## src/rtl/baud_tick_gen_pkg.sv

```systemverilog
// Shared types and defaults for the baud tick generator: prescale select enum,
// default widths and the prescale-to-count lookup.
package baud_tick_pkg;

  localparam int DEF_DIV_W  = 16;
  localparam int DEF_FRAC_W = 4;
  localparam int DEF_OVS    = 16;

  typedef enum logic [1:0] {
    PRESC_1  = 2'd0,
    PRESC_4  = 2'd1,
    PRESC_16 = 2'd2,
    PRESC_64 = 2'd3
  } presc_e;

  // Number of clk_i cycles between prescaler ticks.
  function automatic logic [6:0] prescCount(input presc_e p);
    case (p)
      PRESC_1:  return 7'd1;
      PRESC_4:  return 7'd4;
      PRESC_16: return 7'd16;
      default:  return 7'd64;
    endcase
  endfunction

endpackage

```

## src/rtl/baud_tick_gen_if.sv

```systemverilog
// Control/status bundle of the baud tick generator; master drives configuration,
// slave (the generator) returns the tick pulses and the config error flag.
interface baud_tick_gen_if #(
  parameter int DIV_W  = 16,
  parameter int FRAC_W = 4
);
  // No valid/ready pair here: param_en_i is a one-cycle load strobe that is always
  // accepted at the edge it is sampled, and the ticks are one-cycle pulses with no
  // back-pressure. div_i/frac_i/presc_i only matter in the cycle param_en_i is high.
  logic              en_i;
  logic              param_en_i;
  logic [DIV_W-1:0]  div_i;
  logic [FRAC_W-1:0] frac_i;
  logic [1:0]        presc_i;
  logic              ovs_tick_o;
  logic              baud_tick_o;
  logic              cfg_err_o;

  modport master (
    output en_i, param_en_i, div_i, frac_i, presc_i,
    input  ovs_tick_o, baud_tick_o, cfg_err_o
  );

  modport slave (
    input  en_i, param_en_i, div_i, frac_i, presc_i,
    output ovs_tick_o, baud_tick_o, cfg_err_o
  );
endinterface

```

## src/rtl/baud_tick_gen_prescaler.sv

```systemverilog
// Clock prescaler: emits a one-cycle preTick every 1/4/16/64 enabled cycles.
module baud_prescaler
  import baud_tick_pkg::*;
(
  input  logic   clk_i,
  input  logic   rst_i,
  input  logic   clear,
  input  logic   enable,
  input  presc_e presc,
  output logic   preTick
);

  logic [5:0] cnt;
  logic [5:0] lastCnt;

  assign lastCnt = 6'(prescCount(presc) - 7'd1);
  assign preTick = enable && (cnt == lastCnt);

  // Counter only moves while enabled, so pausing never loses prescaler phase.
  always_ff @(posedge clk_i) begin
    if (rst_i || clear) begin
      cnt <= '0;
    end else if (enable) begin
      cnt <= preTick ? '0 : cnt + 6'd1;
    end
  end

endmodule

```

## src/rtl/baud_tick_gen.sv

```systemverilog
// Fractional baud tick generator with oversample and bit ticks.
// Define BAUD_TICK_GEN_FRAC_EN to build the fractional divisor accumulator.
module baud_tick_gen
  import baud_tick_pkg::*;
#(
  parameter int DIV_W  = DEF_DIV_W,
  parameter int FRAC_W = DEF_FRAC_W,
  parameter int OVS    = DEF_OVS
) (
  input logic           clk_i,
  input logic           rst_i,
  baud_tick_gen_if.slave bus
);

  localparam int PH_W = (OVS > 1) ? $clog2(OVS) : 1;
  localparam logic [PH_W-1:0] PH_LAST = PH_W'(OVS - 1);

  logic [DIV_W-1:0] divReg;
  logic [DIV_W-1:0] divCnt;
  presc_e           prescReg;
  logic [PH_W-1:0]  phase;
  logic             ovsTick;
  logic             baudTick;
  logic             cfgErr;
  logic             running;
  logic             preTick;
  logic             periodDone;
  logic [DIV_W:0]   periodLen;

  // A zero divisor parks everything, including the prescaler.
  assign running = bus.en_i && !cfgErr;

  baud_prescaler uPresc (
    .clk_i   (clk_i),
    .rst_i   (rst_i),
    .clear   (bus.param_en_i),
    .enable  (running),
    .presc   (prescReg),
    .preTick (preTick)
  );

`ifdef BAUD_TICK_GEN_FRAC_EN
  logic [FRAC_W-1:0] fracReg;
  logic [FRAC_W-1:0] fracAcc;
  logic              carryPend;

  // Accumulator overflow stretches the following period by one pre_tick.
  assign periodLen = {1'b0, divReg} + (DIV_W+1)'(carryPend);

  always_ff @(posedge clk_i) begin
    if (rst_i) begin
      fracReg   <= '0;
      fracAcc   <= '0;
      carryPend <= 1'b0;
    end else if (bus.param_en_i) begin
      fracReg   <= bus.frac_i;
      fracAcc   <= '0;
      carryPend <= 1'b0;
    end else if (periodDone) begin
      {carryPend, fracAcc} <= {1'b0, fracAcc} + {1'b0, fracReg};
    end
  end
`else
  assign periodLen = {1'b0, divReg};
`endif

  assign periodDone = preTick && (({1'b0, divCnt} + (DIV_W+1)'(1)) == periodLen);

  always_ff @(posedge clk_i) begin
    if (rst_i) begin
      divReg   <= '0;
      prescReg <= PRESC_1;
      cfgErr   <= 1'b1;
      divCnt   <= '0;
      phase    <= '0;
      ovsTick  <= 1'b0;
      baudTick <= 1'b0;
    end else if (bus.param_en_i) begin
      divReg   <= bus.div_i;
      prescReg <= presc_e'(bus.presc_i);
      cfgErr   <= (bus.div_i == '0);
      divCnt   <= '0;
      phase    <= '0;
      ovsTick  <= 1'b0;
      baudTick <= 1'b0;
    end else begin
      ovsTick  <= periodDone;
      baudTick <= periodDone && (phase == PH_LAST);
      if (preTick) begin
        divCnt <= periodDone ? '0 : divCnt + DIV_W'(1);
      end
      if (periodDone) begin
        phase <= (phase == PH_LAST) ? '0 : phase + PH_W'(1);
      end
    end
  end

  assign bus.ovs_tick_o  = ovsTick;
  assign bus.baud_tick_o = baudTick;
  assign bus.cfg_err_o   = cfgErr;

endmodule

```

## src/flat_wrapper.sv

```systemverilog
// flat-port wrapper written by rule: the top's interface ports become plain ports
module baud_tick_gen_flat import baud_tick_pkg::*;
#(
  parameter int DIV_W  = DEF_DIV_W,
  parameter int FRAC_W = DEF_FRAC_W,
  parameter int OVS    = DEF_OVS
)
  (clk_i, rst_i, bus_en_i, bus_param_en_i, bus_div_i, bus_frac_i, bus_presc_i, bus_ovs_tick_o, bus_baud_tick_o, bus_cfg_err_o);
  baud_tick_gen_if #(.DIV_W(DIV_W), .FRAC_W(FRAC_W)) bus_i ();
  input logic clk_i;
  input logic rst_i;
  input wire logic [$bits(bus_i.en_i)-1:0] bus_en_i;
  input wire logic [$bits(bus_i.param_en_i)-1:0] bus_param_en_i;
  input wire logic [$bits(bus_i.div_i)-1:0] bus_div_i;
  input wire logic [$bits(bus_i.frac_i)-1:0] bus_frac_i;
  input wire logic [$bits(bus_i.presc_i)-1:0] bus_presc_i;
  output wire logic [$bits(bus_i.ovs_tick_o)-1:0] bus_ovs_tick_o;
  output wire logic [$bits(bus_i.baud_tick_o)-1:0] bus_baud_tick_o;
  output wire logic [$bits(bus_i.cfg_err_o)-1:0] bus_cfg_err_o;
  assign bus_i.en_i = bus_en_i;
  assign bus_i.param_en_i = bus_param_en_i;
  assign bus_i.div_i = bus_div_i;
  assign bus_i.frac_i = bus_frac_i;
  assign bus_i.presc_i = bus_presc_i;
  assign bus_ovs_tick_o = bus_i.ovs_tick_o;
  assign bus_baud_tick_o = bus_i.baud_tick_o;
  assign bus_cfg_err_o = bus_i.cfg_err_o;
  baud_tick_gen #(.DIV_W(DIV_W), .FRAC_W(FRAC_W), .OVS(OVS)) u_core (.clk_i(clk_i), .rst_i(rst_i), .bus(bus_i));
endmodule
```

## config.mk

```make
export PLATFORM = ihp-sg13g2
export DESIGN_NAME = baud_tick_gen_flat
export DESIGN_NICKNAME = d
export VERILOG_FILES = /design/src/rtl/baud_tick_gen_pkg.sv /design/src/rtl/baud_tick_gen_if.sv /design/src/rtl/baud_tick_gen_prescaler.sv /design/src/rtl/baud_tick_gen.sv /design/src/flat_wrapper.sv
export SDC_FILE = /design/constraint.sdc
export NUM_CORES = 1
export LEC_CHECK = 0
export BUFFER_PORTS_ARGS = -buffer_cell sg13g2_buf_2
export CAP_MARGIN = 20
export CORE_ASPECT_RATIO = 0.5
export CORE_MARGIN = 30
export CORE_UTILIZATION = 43
export CTS_CLUSTER_SIZE = 5
export DETAILED_ROUTE_END_ITERATION = 10
export GPL_TIMING_DRIVEN = 0
export PLACE_DENSITY = 0.72
export SYNTH_ARGS = -nofsm -noshare
export SYNTH_HDL_FRONTEND = slang
export SYNTH_HIERARCHICAL = 1
export SYNTH_SLANG_ARGS = --single-unit
```

## constraint.sdc

```tcl
create_clock -name clk_i -period 2.5 [get_ports clk_i]
set_input_delay 0.5 -clock clk_i [delete_from_list [all_inputs] [get_ports clk_i]]
set_output_delay 0.5 -clock clk_i [all_outputs]
set_load 0.02 [all_outputs]
```

==> results of run 1 <==
[worst min-delay path by stage]
| stage | startpoint | to | slack (ps) |
|---|---|---|---|
| after global routing | u_core/phase[3] | u_core/bus.baud_tick_o | 320 |
| final | u_core/phase[3] | u_core/bus.baud_tick_o | 300 |
| after detailed placement | u_core/phase[3] | u_core/bus.baud_tick_o | 300 |
| after CTS | u_core/phase[3] | u_core/bus.baud_tick_o | 310 |
| after floorplan | u_core/phase[3] | u_core/bus.baud_tick_o | 270 |
| after global placement | u_core/phase[3] | u_core/bus.baud_tick_o | 290 |
[synthesized netlist by cell type (all sizes together)]
| cell | number | area [µm²] |
|---|---|---|
| xor2 | 19 | 275.8 |
| nand3 | 17 | 154.2 |
| o21ai | 12 | 108.9 |
| nor2b | 13 | 117.9 |
| or2 | 4 | 41.73 |
| dfrbpq | 47 | 2302 |
| nand3b | 2 | 25.40 |
| nand2b | 7 | 63.50 |
| xnor2 | 11 | 159.7 |
| a21oi | 30 | 272.2 |
| mux2 | 8 | 147.0 |
| nand4 | 13 | 141.5 |
| a221oi | 5 | 72.58 |
| and2 | 9 | 81.65 |
| and3 | 2 | 25.40 |
| buf | 16 | 235.9 |
| nand2 | 56 | 406.4 |
| tiehi | 2 | 14.52 |
| nor2 | 23 | 174.2 |
| inv | 13 | 70.76 |
| nor3 | 19 | 179.6 |
| or4 | 1 | 14.52 |
| and4 | 5 | 72.58 |
| nor4 | 16 | 174.2 |
[power groups by stage]
stage | Sequential, mW | Clock (mW) | Combinational, mW
3_5_place_dp | 1.06 | 0 | 0.0987
6_report | 1.05 | 0.458 | 0.100
2_1_floorplan | 1.05 | 0 | 0.0637
5_1_grt | 1.05 | 0.491 | 0.112
4_1_cts | 1.05 | 0.467 | 0.0989
3_3_place_gp | 1.06 | 0 | 0.0942
[layout make-up]
| cell class | count | area (µm²) | share of cell area (%) |
|---|---|---|---|
| buffer | 16 | 237.7 | 3.817 |
| clock buffer | 9 | 212.3 | 3.409 |
| clock inverter | 1 | 5.443 | 0.08741 |
| inverter | 13 | 70.76 | 1.136 |
| multi-input combinational | 272 | 2709 | 43.50 |
| sequential | 47 | 2302 | 36.98 |
| tie | 47 | 341.1 | 5.478 |
| timing repair buffer | 41 | 348.4 | 5.594 |
[metrics by stage]
| step | std cells | hold WS (ps) | cell area (µm²) | TNS [ps] | setup WS (ps) |
|---|---|---|---|---|---|
| 2_1_floorplan | 395 | 265.7 | 5659 | 0 | 359.6 |
| 3_3_place_gp | 419 | 291.6 | 5877 | -1201 | -262.0 |
| 3_5_place_dp | 433 | 295.6 | 5978 | -2036 | -213.5 |
| 4_1_cts | 444 | 305.1 | 6211 | 0 | 51.16 |
| 5_1_grt | 446 | 315.6 | 6227 | 0 | 22.97 |
| 6_report | 446 | 300.6 | 6227 | 0 | 173.9 |
[registers in the layout, indices dropped and copies added (netlist names)]
name,cells
u_core/divReg,16
u_core/prescReg,2
u_core/bus.ovs_tick_o,1
u_core/bus.cfg_err_o,1
u_core/divCnt,16
u_core/phase,4
u_core/uPresc/cnt,6
u_core/bus.baud_tick_o,1
[cell usage in the layout (no fill, tap or decap), types with 4 or more instances in the layout]
| master | synthesis | final |
|---|---|---|
| a21oi_1 | 30 | 30 |
| a221oi_1 | 5 | 5 |
| and2_1 | 9 | 9 |
| and4_1 | 5 | 5 |
| buf_1 | 7 | 22 |
| buf_2 | 0 | 25 |
| buf_4 | 3 | 4 |
| buf_8 | 6 | 15 |
| dfrbpq_1 | 47 | 47 |
| inv_1 | 13 | 14 |
| mux2_1 | 7 | 7 |
| nand2_1 | 56 | 56 |
| nand2b_1 | 7 | 7 |
| nand3_1 | 17 | 17 |
| nand4_1 | 13 | 13 |
| nor2_1 | 21 | 21 |
| nor2b_1 | 13 | 13 |
| nor3_1 | 18 | 18 |
| nor4_1 | 16 | 16 |
| o21ai_1 | 12 | 12 |
| tiehi | 2 | 47 |
| xnor2_1 | 11 | 11 |
| xor2_1 | 19 | 19 |
[repair_timing]
action	in CTS	in global routing
gates resized for setup	0	1
pin swaps	1	1
setup buffers	1	2
setup endpoints to repair	2	11
[worst max-delay path, stage by stage]
cell	delay [ps]
buf_2	50
nor2b_1	260
o21ai_1	100
a221oi_1	210
buf_2	230
inv_1	80
or4_1	210
nor3_1	90
nand4_1	130
buf_4	120
nor4_1	190
mux2_1	210
[metal layers]
metal / wire (µm) / GRT usage (%) / vias up
Metal2: 5292 / 11.50 / 1117
Metal4: 401 / 0.1150 / 0
Metal3: 4250 / 7.018 / 52
Metal1: - / - / 1401
Metal5: 0 / 0 / -
[cell families after synthesis]
logic type | share of synthesized area, %
flops | 43.18
simple gates | 31.37
compound gates | 8.506
other cells | 0.2722
xor+xnor | 8.166
buf+inv | 5.750
mux | 2.756
==> impl_metrics.json, run 1 <==
{
  "tightest_slew_ps": 479.6,
  "hold_violations": 0,
  "finalWirelength_mm": 9.944,
  "hold_path_depth": 2,
  "drt_first_pass_iters": 4,
  "crit_fanout": 8,
  "reg2reg_slack_ps": 240,
  "power.leakage_nw": 373.0,
  "end_kind": "flop",
  "nets": 473,
  "r2r_end": "u_core/divCnt[7]",
  "cts-root-buf": "buf_8",
  "start_kind": "input port",
  "place.gp.congestion": 0.4730,
  "syn_to_final_growth_pct": 16.77,
  "max_slew_margin_pct": 80.87,
  "fp.coreArea_mm2": 0.01187,
  "grt_antenna_before_repair": 0,
  "yosys_warnings": 5,
  "swShare_pct": 16.24,
  "fillerInstances": 703,
  "power_mw": 1.605,
  "syn_inst": 350,
  "clk_pin_slew_ps": 30,
  "max-cap-violations": 0,
  "crit_end": "u_core/phase[3]",
  "critPathArrivalTime_ps": 2380,
  "htreeDepth": 3,
  "cts_hold_buf": 0,
  "grt_pass1_vias": 2587,
  "intPower_mw": 1.344,
  "die_w_um": 217.5,
  "hold_class": "reg2reg",
  "place_hpwl_mm": 7.960,
  "crit_start": "bus_en_i",
  "grt_pass1_wl_mm": 16.20,
  "pwr-share-comb_pct": 6.2,
  "synth.distinct_cells": 30,
  "clk_path_buf_depth": 2,
  "rsz0062_at_grt": "false",
  "irDropWorstVdd_mv": 4.661,
  "fin_util_pct": 52.48,
  "clk_latency_ps": 180,
  "ant_nets": 0,
  "worstReg2RegStart": "u_core/divCnt[3]",
  "cts_tree": "done",
  "drc": 0,
  "wl_per_cell_um": 22.30,
  "drv_slew": 0,
  "die-area_mm2": 0.03018,
  "grt_max_degree": 9,
  "drt_iter0_drc": 108,
  "gr-total-overflow": 0,
  "avgSynthCellArea_um2": 15.24,
  "switchingPower_uw": 260.7,
  "max_freq_mhz": 429.9,
  "cts_num_sinks": 47,
  "synth_area_mm2": 0.005333,
  "diodes": 0,
  "outcome": "finished clean",
  "powerDensity_mw_per_mm2": 257.7,
  "cts_made_buffers": 9,
  "critPathKind": "in2reg",
  "tap_cells": 0,
  "ios": 29,
  "placementRows": 20,
  "pwr-share-seq_pct": 65.2,
  "finClkSkew_ps": 3.042,
  "drive_gt1_share_pct": 11.43,
  "p_clk_share_pct": 28.5,
  "start_util_pct": 44.94,
  "min_period_over_period_pct": 93.04,
  "fin_crit_ps": 2326,
  "dr_total_vias": 2570,
  "numPortBuffers": 24,
  "seq_area_frac_synth_pct": 43.18,
  "grt_use_total_pct": 4.530,
  "drv_fanout": 0,
  "rr_worst_depth": 11,
  "cp.required_ps": 2560,
  "ys_ff_latch": 47,
  "vias_per_cell": 5.762,
  "setup_viol_count_final": 0,
  "die_h_um": 138.7
}
Note: power is estimated with default switching activity, not from simulation.
==> run 2: changes to the inputs <==
Settings changed: CORE_MARGIN 30 to unset, REMOVE_ABC_BUFFERS set to 1.
==> run 2 against run 1 <==
Compared with the run above: flip-flop and latch count stayed put; cell count decreased by 1.8%; combinational power about the same; largest cell class unchanged.
==> impl_metrics.json, run 2 (same netlist as run 1, synthesis figures left out) <==
{
  "outcome": "finished clean",
  "nets": 465,
  "final_common_cell": "nand2_1",
  "place.gp.congestion": 0.5123,
  "grt_use_total_pct": 6.491,
  "gr-total-overflow": 0,
  "hold_class": "reg2reg",
  "drv_slew": 0,
  "fp.coreArea_mm2": 0.01187,
  "grt_antenna_before_repair": 0,
  "vias_per_cell": 5.941,
  "drc": 0,
  "placementRows": 20,
  "drv_fanout": 0,
  "die-area_mm2": 0.02189,
  "grt_pass1_vias": 2607,
  "power_mw": 1.599,
  "hold_violations": 0,
  "power.leakage_nw": 386.9,
  "ant_nets": 0,
  "tightest_slew_ps": 389.4,
  "end_kind": "flop",
  "tap_cells": 0,
  "dpl.cell_count": 427,
  "irDropWorstVdd_mv": 2.516,
  "clk_path_buf_depth": 2,
  "crit_fanout": 8,
  "fin_crit_ps": 2379,
  "cts-root-buf": "buf_8",
  "drive_gt1_share_pct": 9.589,
  "min_period_over_period_pct": 95.17,
  "die_h_um": 113.7,
  "fin_ws_ps": 120.6,
  "rr_worst_depth": 12,
  "max_freq_mhz": 420.3,
  "clk_latency_ps": 170,
  "cts_num_sinks": 47,
  "grt_max_degree": 9,
  "critPathKind": "in2reg",
  "rsz0062_at_grt": "false",
  "cts_made_buffers": 9,
  "finalWirelength_mm": 9.901,
  "finClkSkew_ps": 5.220,
  "critPathArrivalTime_ps": 2430,
  "reg.largest.list": "u_core/divCnt: 16 flops, u_core/divReg: 16 flops, u_core/uPresc/cnt: 6 flops",
  "place_hpwl_mm": 7.879,
  "final_cell_mix": "nand2_1 (56), dfrbpq_1 (47), tiehi (47)",
  "max-cap-violations": 0,
  "max_slew_margin_pct": 84.47,
  "htreeDepth": 3,
  "place_area_mm2": 0.005815,
  "instances_no_fill": 438,
  "hold_path_depth": 2,
  "cts_tree": "done",
  "die_w_um": 192.5,
  "clk_pin_slew_ps": 30,
  "start_util_pct": 44.94,
  "diodes": 0,
  "setup_viol_count_final": 0,
  "drt_iter0_drc": 195,
  "numPortBuffers": 24,
  "start_kind": "input port",
  "dp_slack_ps": -190.3,
  "wl_per_cell_um": 22.61,
  "ios": 29,
  "grt_pass1_wl_mm": 16.10,
  "cp.required_ps": 2550,
  "reg2reg_slack_ps": 190,
  "syn_to_final_growth_pct": 13.37,
  "dr_total_vias": 2602,
  "powerDensity_mw_per_mm2": 264.5,
  "final_cell_area_mm2": 0.006046,
  "drt_first_pass_iters": 4
}
[run 2: cell types whose count changed in the layout (fill, tap and decap cells not counted), sizes merged]
cell	before	now
buf	66	58
[run 2: final timing paths]
kind | from | end
setup / recovery | bus_en_i | u_core/phase[0]
setup reg to reg | u_core/uPresc/cnt[2] | u_core/phase[0]
hold / removal | u_core/phase[3] | u_core/bus.baud_tick_o
hold reg to reg | u_core/phase[3] | u_core/bus.baud_tick_o
[run 2: cell type report]
type	count	area [µm²]
fillers	685	5821
multi-input cells	272	2713
flip-flops and latches	47	2302
repair buffers	49	401.0
tie cells	47	341.1
clock buffers	9	212.3
inverters	13	70.76
clock inverters	1	5.443
[run 2: worst max-delay path, cell delays in order]
cell and delay [ps]:
buf_2 50, nor2b_2 170, o21ai_1 80, a221oi_1 100, buf_1 220, buf_1 230
inv_1 130, or4_1 230, nor3_1 90, nand4_1 120, buf_2 120, nor2_1 200
mux2_1 210
[run 2: per-stage QoR]
step | setup TNS (ps) | util, % | hold slack, ps
after CTS | 0 | 50.84 | 301.1
after floorplan | 0 | - | 265.7
final | 0 | 50.95 | 292.2
after global routing | 0 | 50.95 | 321.1
after detailed placement | -784.1 | 49.01 | 288.3
after global placement | -14410 | 47.54 | 288.0
[run 2: layer usage]
metal / track usage [%] / routed length [µm]
Metal2: 15.43 / 4781
Metal3: 11.04 / 4696
Metal4: 0 / 423
Metal5: 0 / 0
[run 2: power breakdown]
| part | total (mW) | internal [mW] | switching, mW |
|---|---|---|---|
| Clock | 0.455 | 0.266 | 0.189 |
| Combinational | 0.0971 | 0.0367 | 0.0604 |
| Sequential | 1.05 | 1.04 | 0.0104 |
| Total | 1.60 | 1.34 | 0.260 |
[run 2: repair_timing]
item | CTS | global route
endpoints found under the setup margin | 0 | 6
resized for setup | 0 | 1
hold buffers | 0 | 0
setup buffers | 0 | 1
==> run 3: changes to the inputs <==
Clock period 2.5 ns to 2.7 ns, I/O delays scaled along.
==> run 3 against run 2 <==
Compared with the run above: count of clock-buffer cells in the layout did not move; setup slack improved by 120 ps; first-iteration DRC count rose by 4.1%; clock skew fell by 1.1 ps; routed wire length rose by 0.40%; non-clock buffer count fell by 1; combinational power fell by 7.3%; register-to-register slack improved by 160 ps; utilization fell by 0.076 points; worst hold slack got worse by 0.53 ps; critical path depth fell by 1; via count fell by 0.38%; largest power group unchanged; highest routed layer unchanged.
==> impl_metrics.json, run 3 (same netlist as run 1, synthesis figures left out) <==
{
  "outcome": "finished clean",
  "tap_cells": 0,
  "grt_pass1_vias": 2607,
  "holdWs_ps": 291.6,
  "hold_violations": 0,
  "grt_antenna_before_repair": 0,
  "reg.largest.list": "u_core/divCnt: 16 flops, u_core/divReg: 16 flops, u_core/uPresc/cnt: 6 flops",
  "start_util_pct": 44.94,
  "placementRows": 20,
  "finClkSkew_ps": 4.104,
  "wl_metal4_um": 249,
  "die_h_um": 113.7,
  "critPathMaxStageDelay_ps": 260,
  "max_slew_margin_pct": 84.53,
  "irDropWorstVdd_mv": 2.329,
  "grt_use_total_pct": 6.491,
  "nets": 464,
  "clk_pin_slew_ps": 30,
  "setup_viol_count_final": 0,
  "crit_top_cell": "buf_1",
  "critPathKind": "in2reg",
  "place_area_mm2": 0.005815,
  "grt_pass1_wl_mm": 16.10,
  "wl_metal2_mm": 5.023,
  "powerDensity_mw_per_mm2": 245.2,
  "grt_max_degree": 9,
  "fin_ws_ps": 240.7,
  "power_mw": 1.480,
  "p_clk_share_pct": 28.4,
  "pwr-share-comb_pct": 6.1,
  "intPower_mw": 1.240,
  "final_cell_area_mm2": 0.006037,
  "critPathArrivalTime_ps": 2510,
  "slowest_stage": "nor2_1",
  "place_hpwl_mm": 7.879,
  "fin_crit_ps": 2459,
  "max-cap-violations": 0,
  "drt_first_pass_iters": 4,
  "wl_per_cell_um": 22.75,
  "clk_path_buf_depth": 2,
  "path_delay_family": "simple AND/OR/NAND/NOR gates",
  "drive_gt1_share_pct": 9.382,
  "numPortBuffers": 24,
  "critPathBufInv": 4,
  "final_cell_mix": "nand2_1 (56), dfrbpq_1 (47), tiehi (47)",
  "place.gp.congestion": 0.5123,
  "die_w_um": 192.5,
  "diodes": 0,
  "drt_iter0_drc": 203,
  "dr_wl_metal3_mm": 4.668,
  "maxUsedRoutingLayer": "Metal4",
  "cts_tree": "done",
  "cp.required_ps": 2750,
  "clk_latency_ps": 170,
  "drv_slew": 0,
  "syn_to_final_growth_pct": 13.20,
  "rsz0062_at_grt": "false",
  "cts_hold_buf": 0,
  "vias_per_cell": 5.931,
  "fp.coreArea_mm2": 0.01187,
  "crit_fanout": 8,
  "ant_nets": 0,
  "min_period_over_period_pct": 91.09,
  "tns_ps": 0,
  "drc": 0,
  "tightest_slew_ps": 387.8,
  "pwr-share-seq_pct": 65.5,
  "swShare_pct": 16.23,
  "gr-total-overflow": 0,
  "post-cts-setup-buffers": 0,
  "drv_fanout": 0,
  "max_freq_mhz": 406.6,
  "end_kind": "flop",
  "cts-root-buf": "buf_8",
  "hold_class": "reg2reg",
  "cp_cell_sequence": "buf_2 -> nor2b_2 -> o21ai_1 -> a221oi_1 -> buf_1 -> buf_1 -> inv_1 -> or4_1 -> nor3_1 -> nand4_1 -> nor2_1 -> mux2_1",
  "finalWirelength_mm": 9.941,
  "start_kind": "input port",
  "ios": 29,
  "cts_resized": 0,
  "cts_num_sinks": 47,
  "final_common_cell": "nand2_1",
  "dr_total_vias": 2592,
  "switchingPower_uw": 240.2,
  "power.leakage_nw": 387.2,
  "cts_made_buffers": 9,
  "htreeDepth": 3,
  "dp_slack_ps": -30.28,
  "die-area_mm2": 0.02189
}
run 3: cell count changes in the layout (fill, tap and decap cells not counted):
| cell | delta |
|---|---|
| buf_2 | -1 |
run 3: routing by layer:
layer / vias to the layer above / global-route usage, %
Metal1: 1381 / -
Metal2: 1160 / 15.43
Metal5: - / 0
Metal3: 51 / 11.04
Metal4: 0 / 0
run 3: final cells by class:
class | count | area (µm²)
fill | 685 | 5830
clock inverter | 1 | 5.443
timing repair buffer | 48 | 391.9
inverter | 13 | 70.76
sequential | 47 | 2302
multi-input combinational | 272 | 2713
tie | 47 | 341.1
clock buffer | 9 | 212.3
run 3: metrics by stage:
step / std cells / utilization (%)
after floorplan: 379 / -
after detailed placement: 427 / 49.01
after global routing: 437 / 50.87
after CTS: 437 / 50.84
final: 437 / 50.87
after global placement: 403 / 47.54
run 3: power groups by stage:
stage                     clock network (mW)  logic (mW)  registers [mW]
after floorplan                            0      0.0477           0.975
after global placement                     0      0.0794           0.978
after detailed placement                   0      0.0880           0.978
after CTS                              0.430      0.0881           0.969
after global routing                   0.458       0.102           0.970
final                                  0.421      0.0900           0.969
run 3: tightest hold or removal path: stages (launching register included):
cell,delay [ps]
dfrbpq_1,190
nand3_1,40
nor3_1,30
run 3: path summary, 6_finish.rpt:
check        cells past startpoint                     end  slack [ps]            startpoint
max                             12         u_core/phase[0]         240              bus_en_i
min reg2reg                      2  u_core/bus.baud_tick_o         290       u_core/phase[3]
max reg2reg                     11         u_core/phase[0]         350  u_core/uPresc/cnt[2]
min                              2  u_core/bus.baud_tick_o         290       u_core/phase[3]
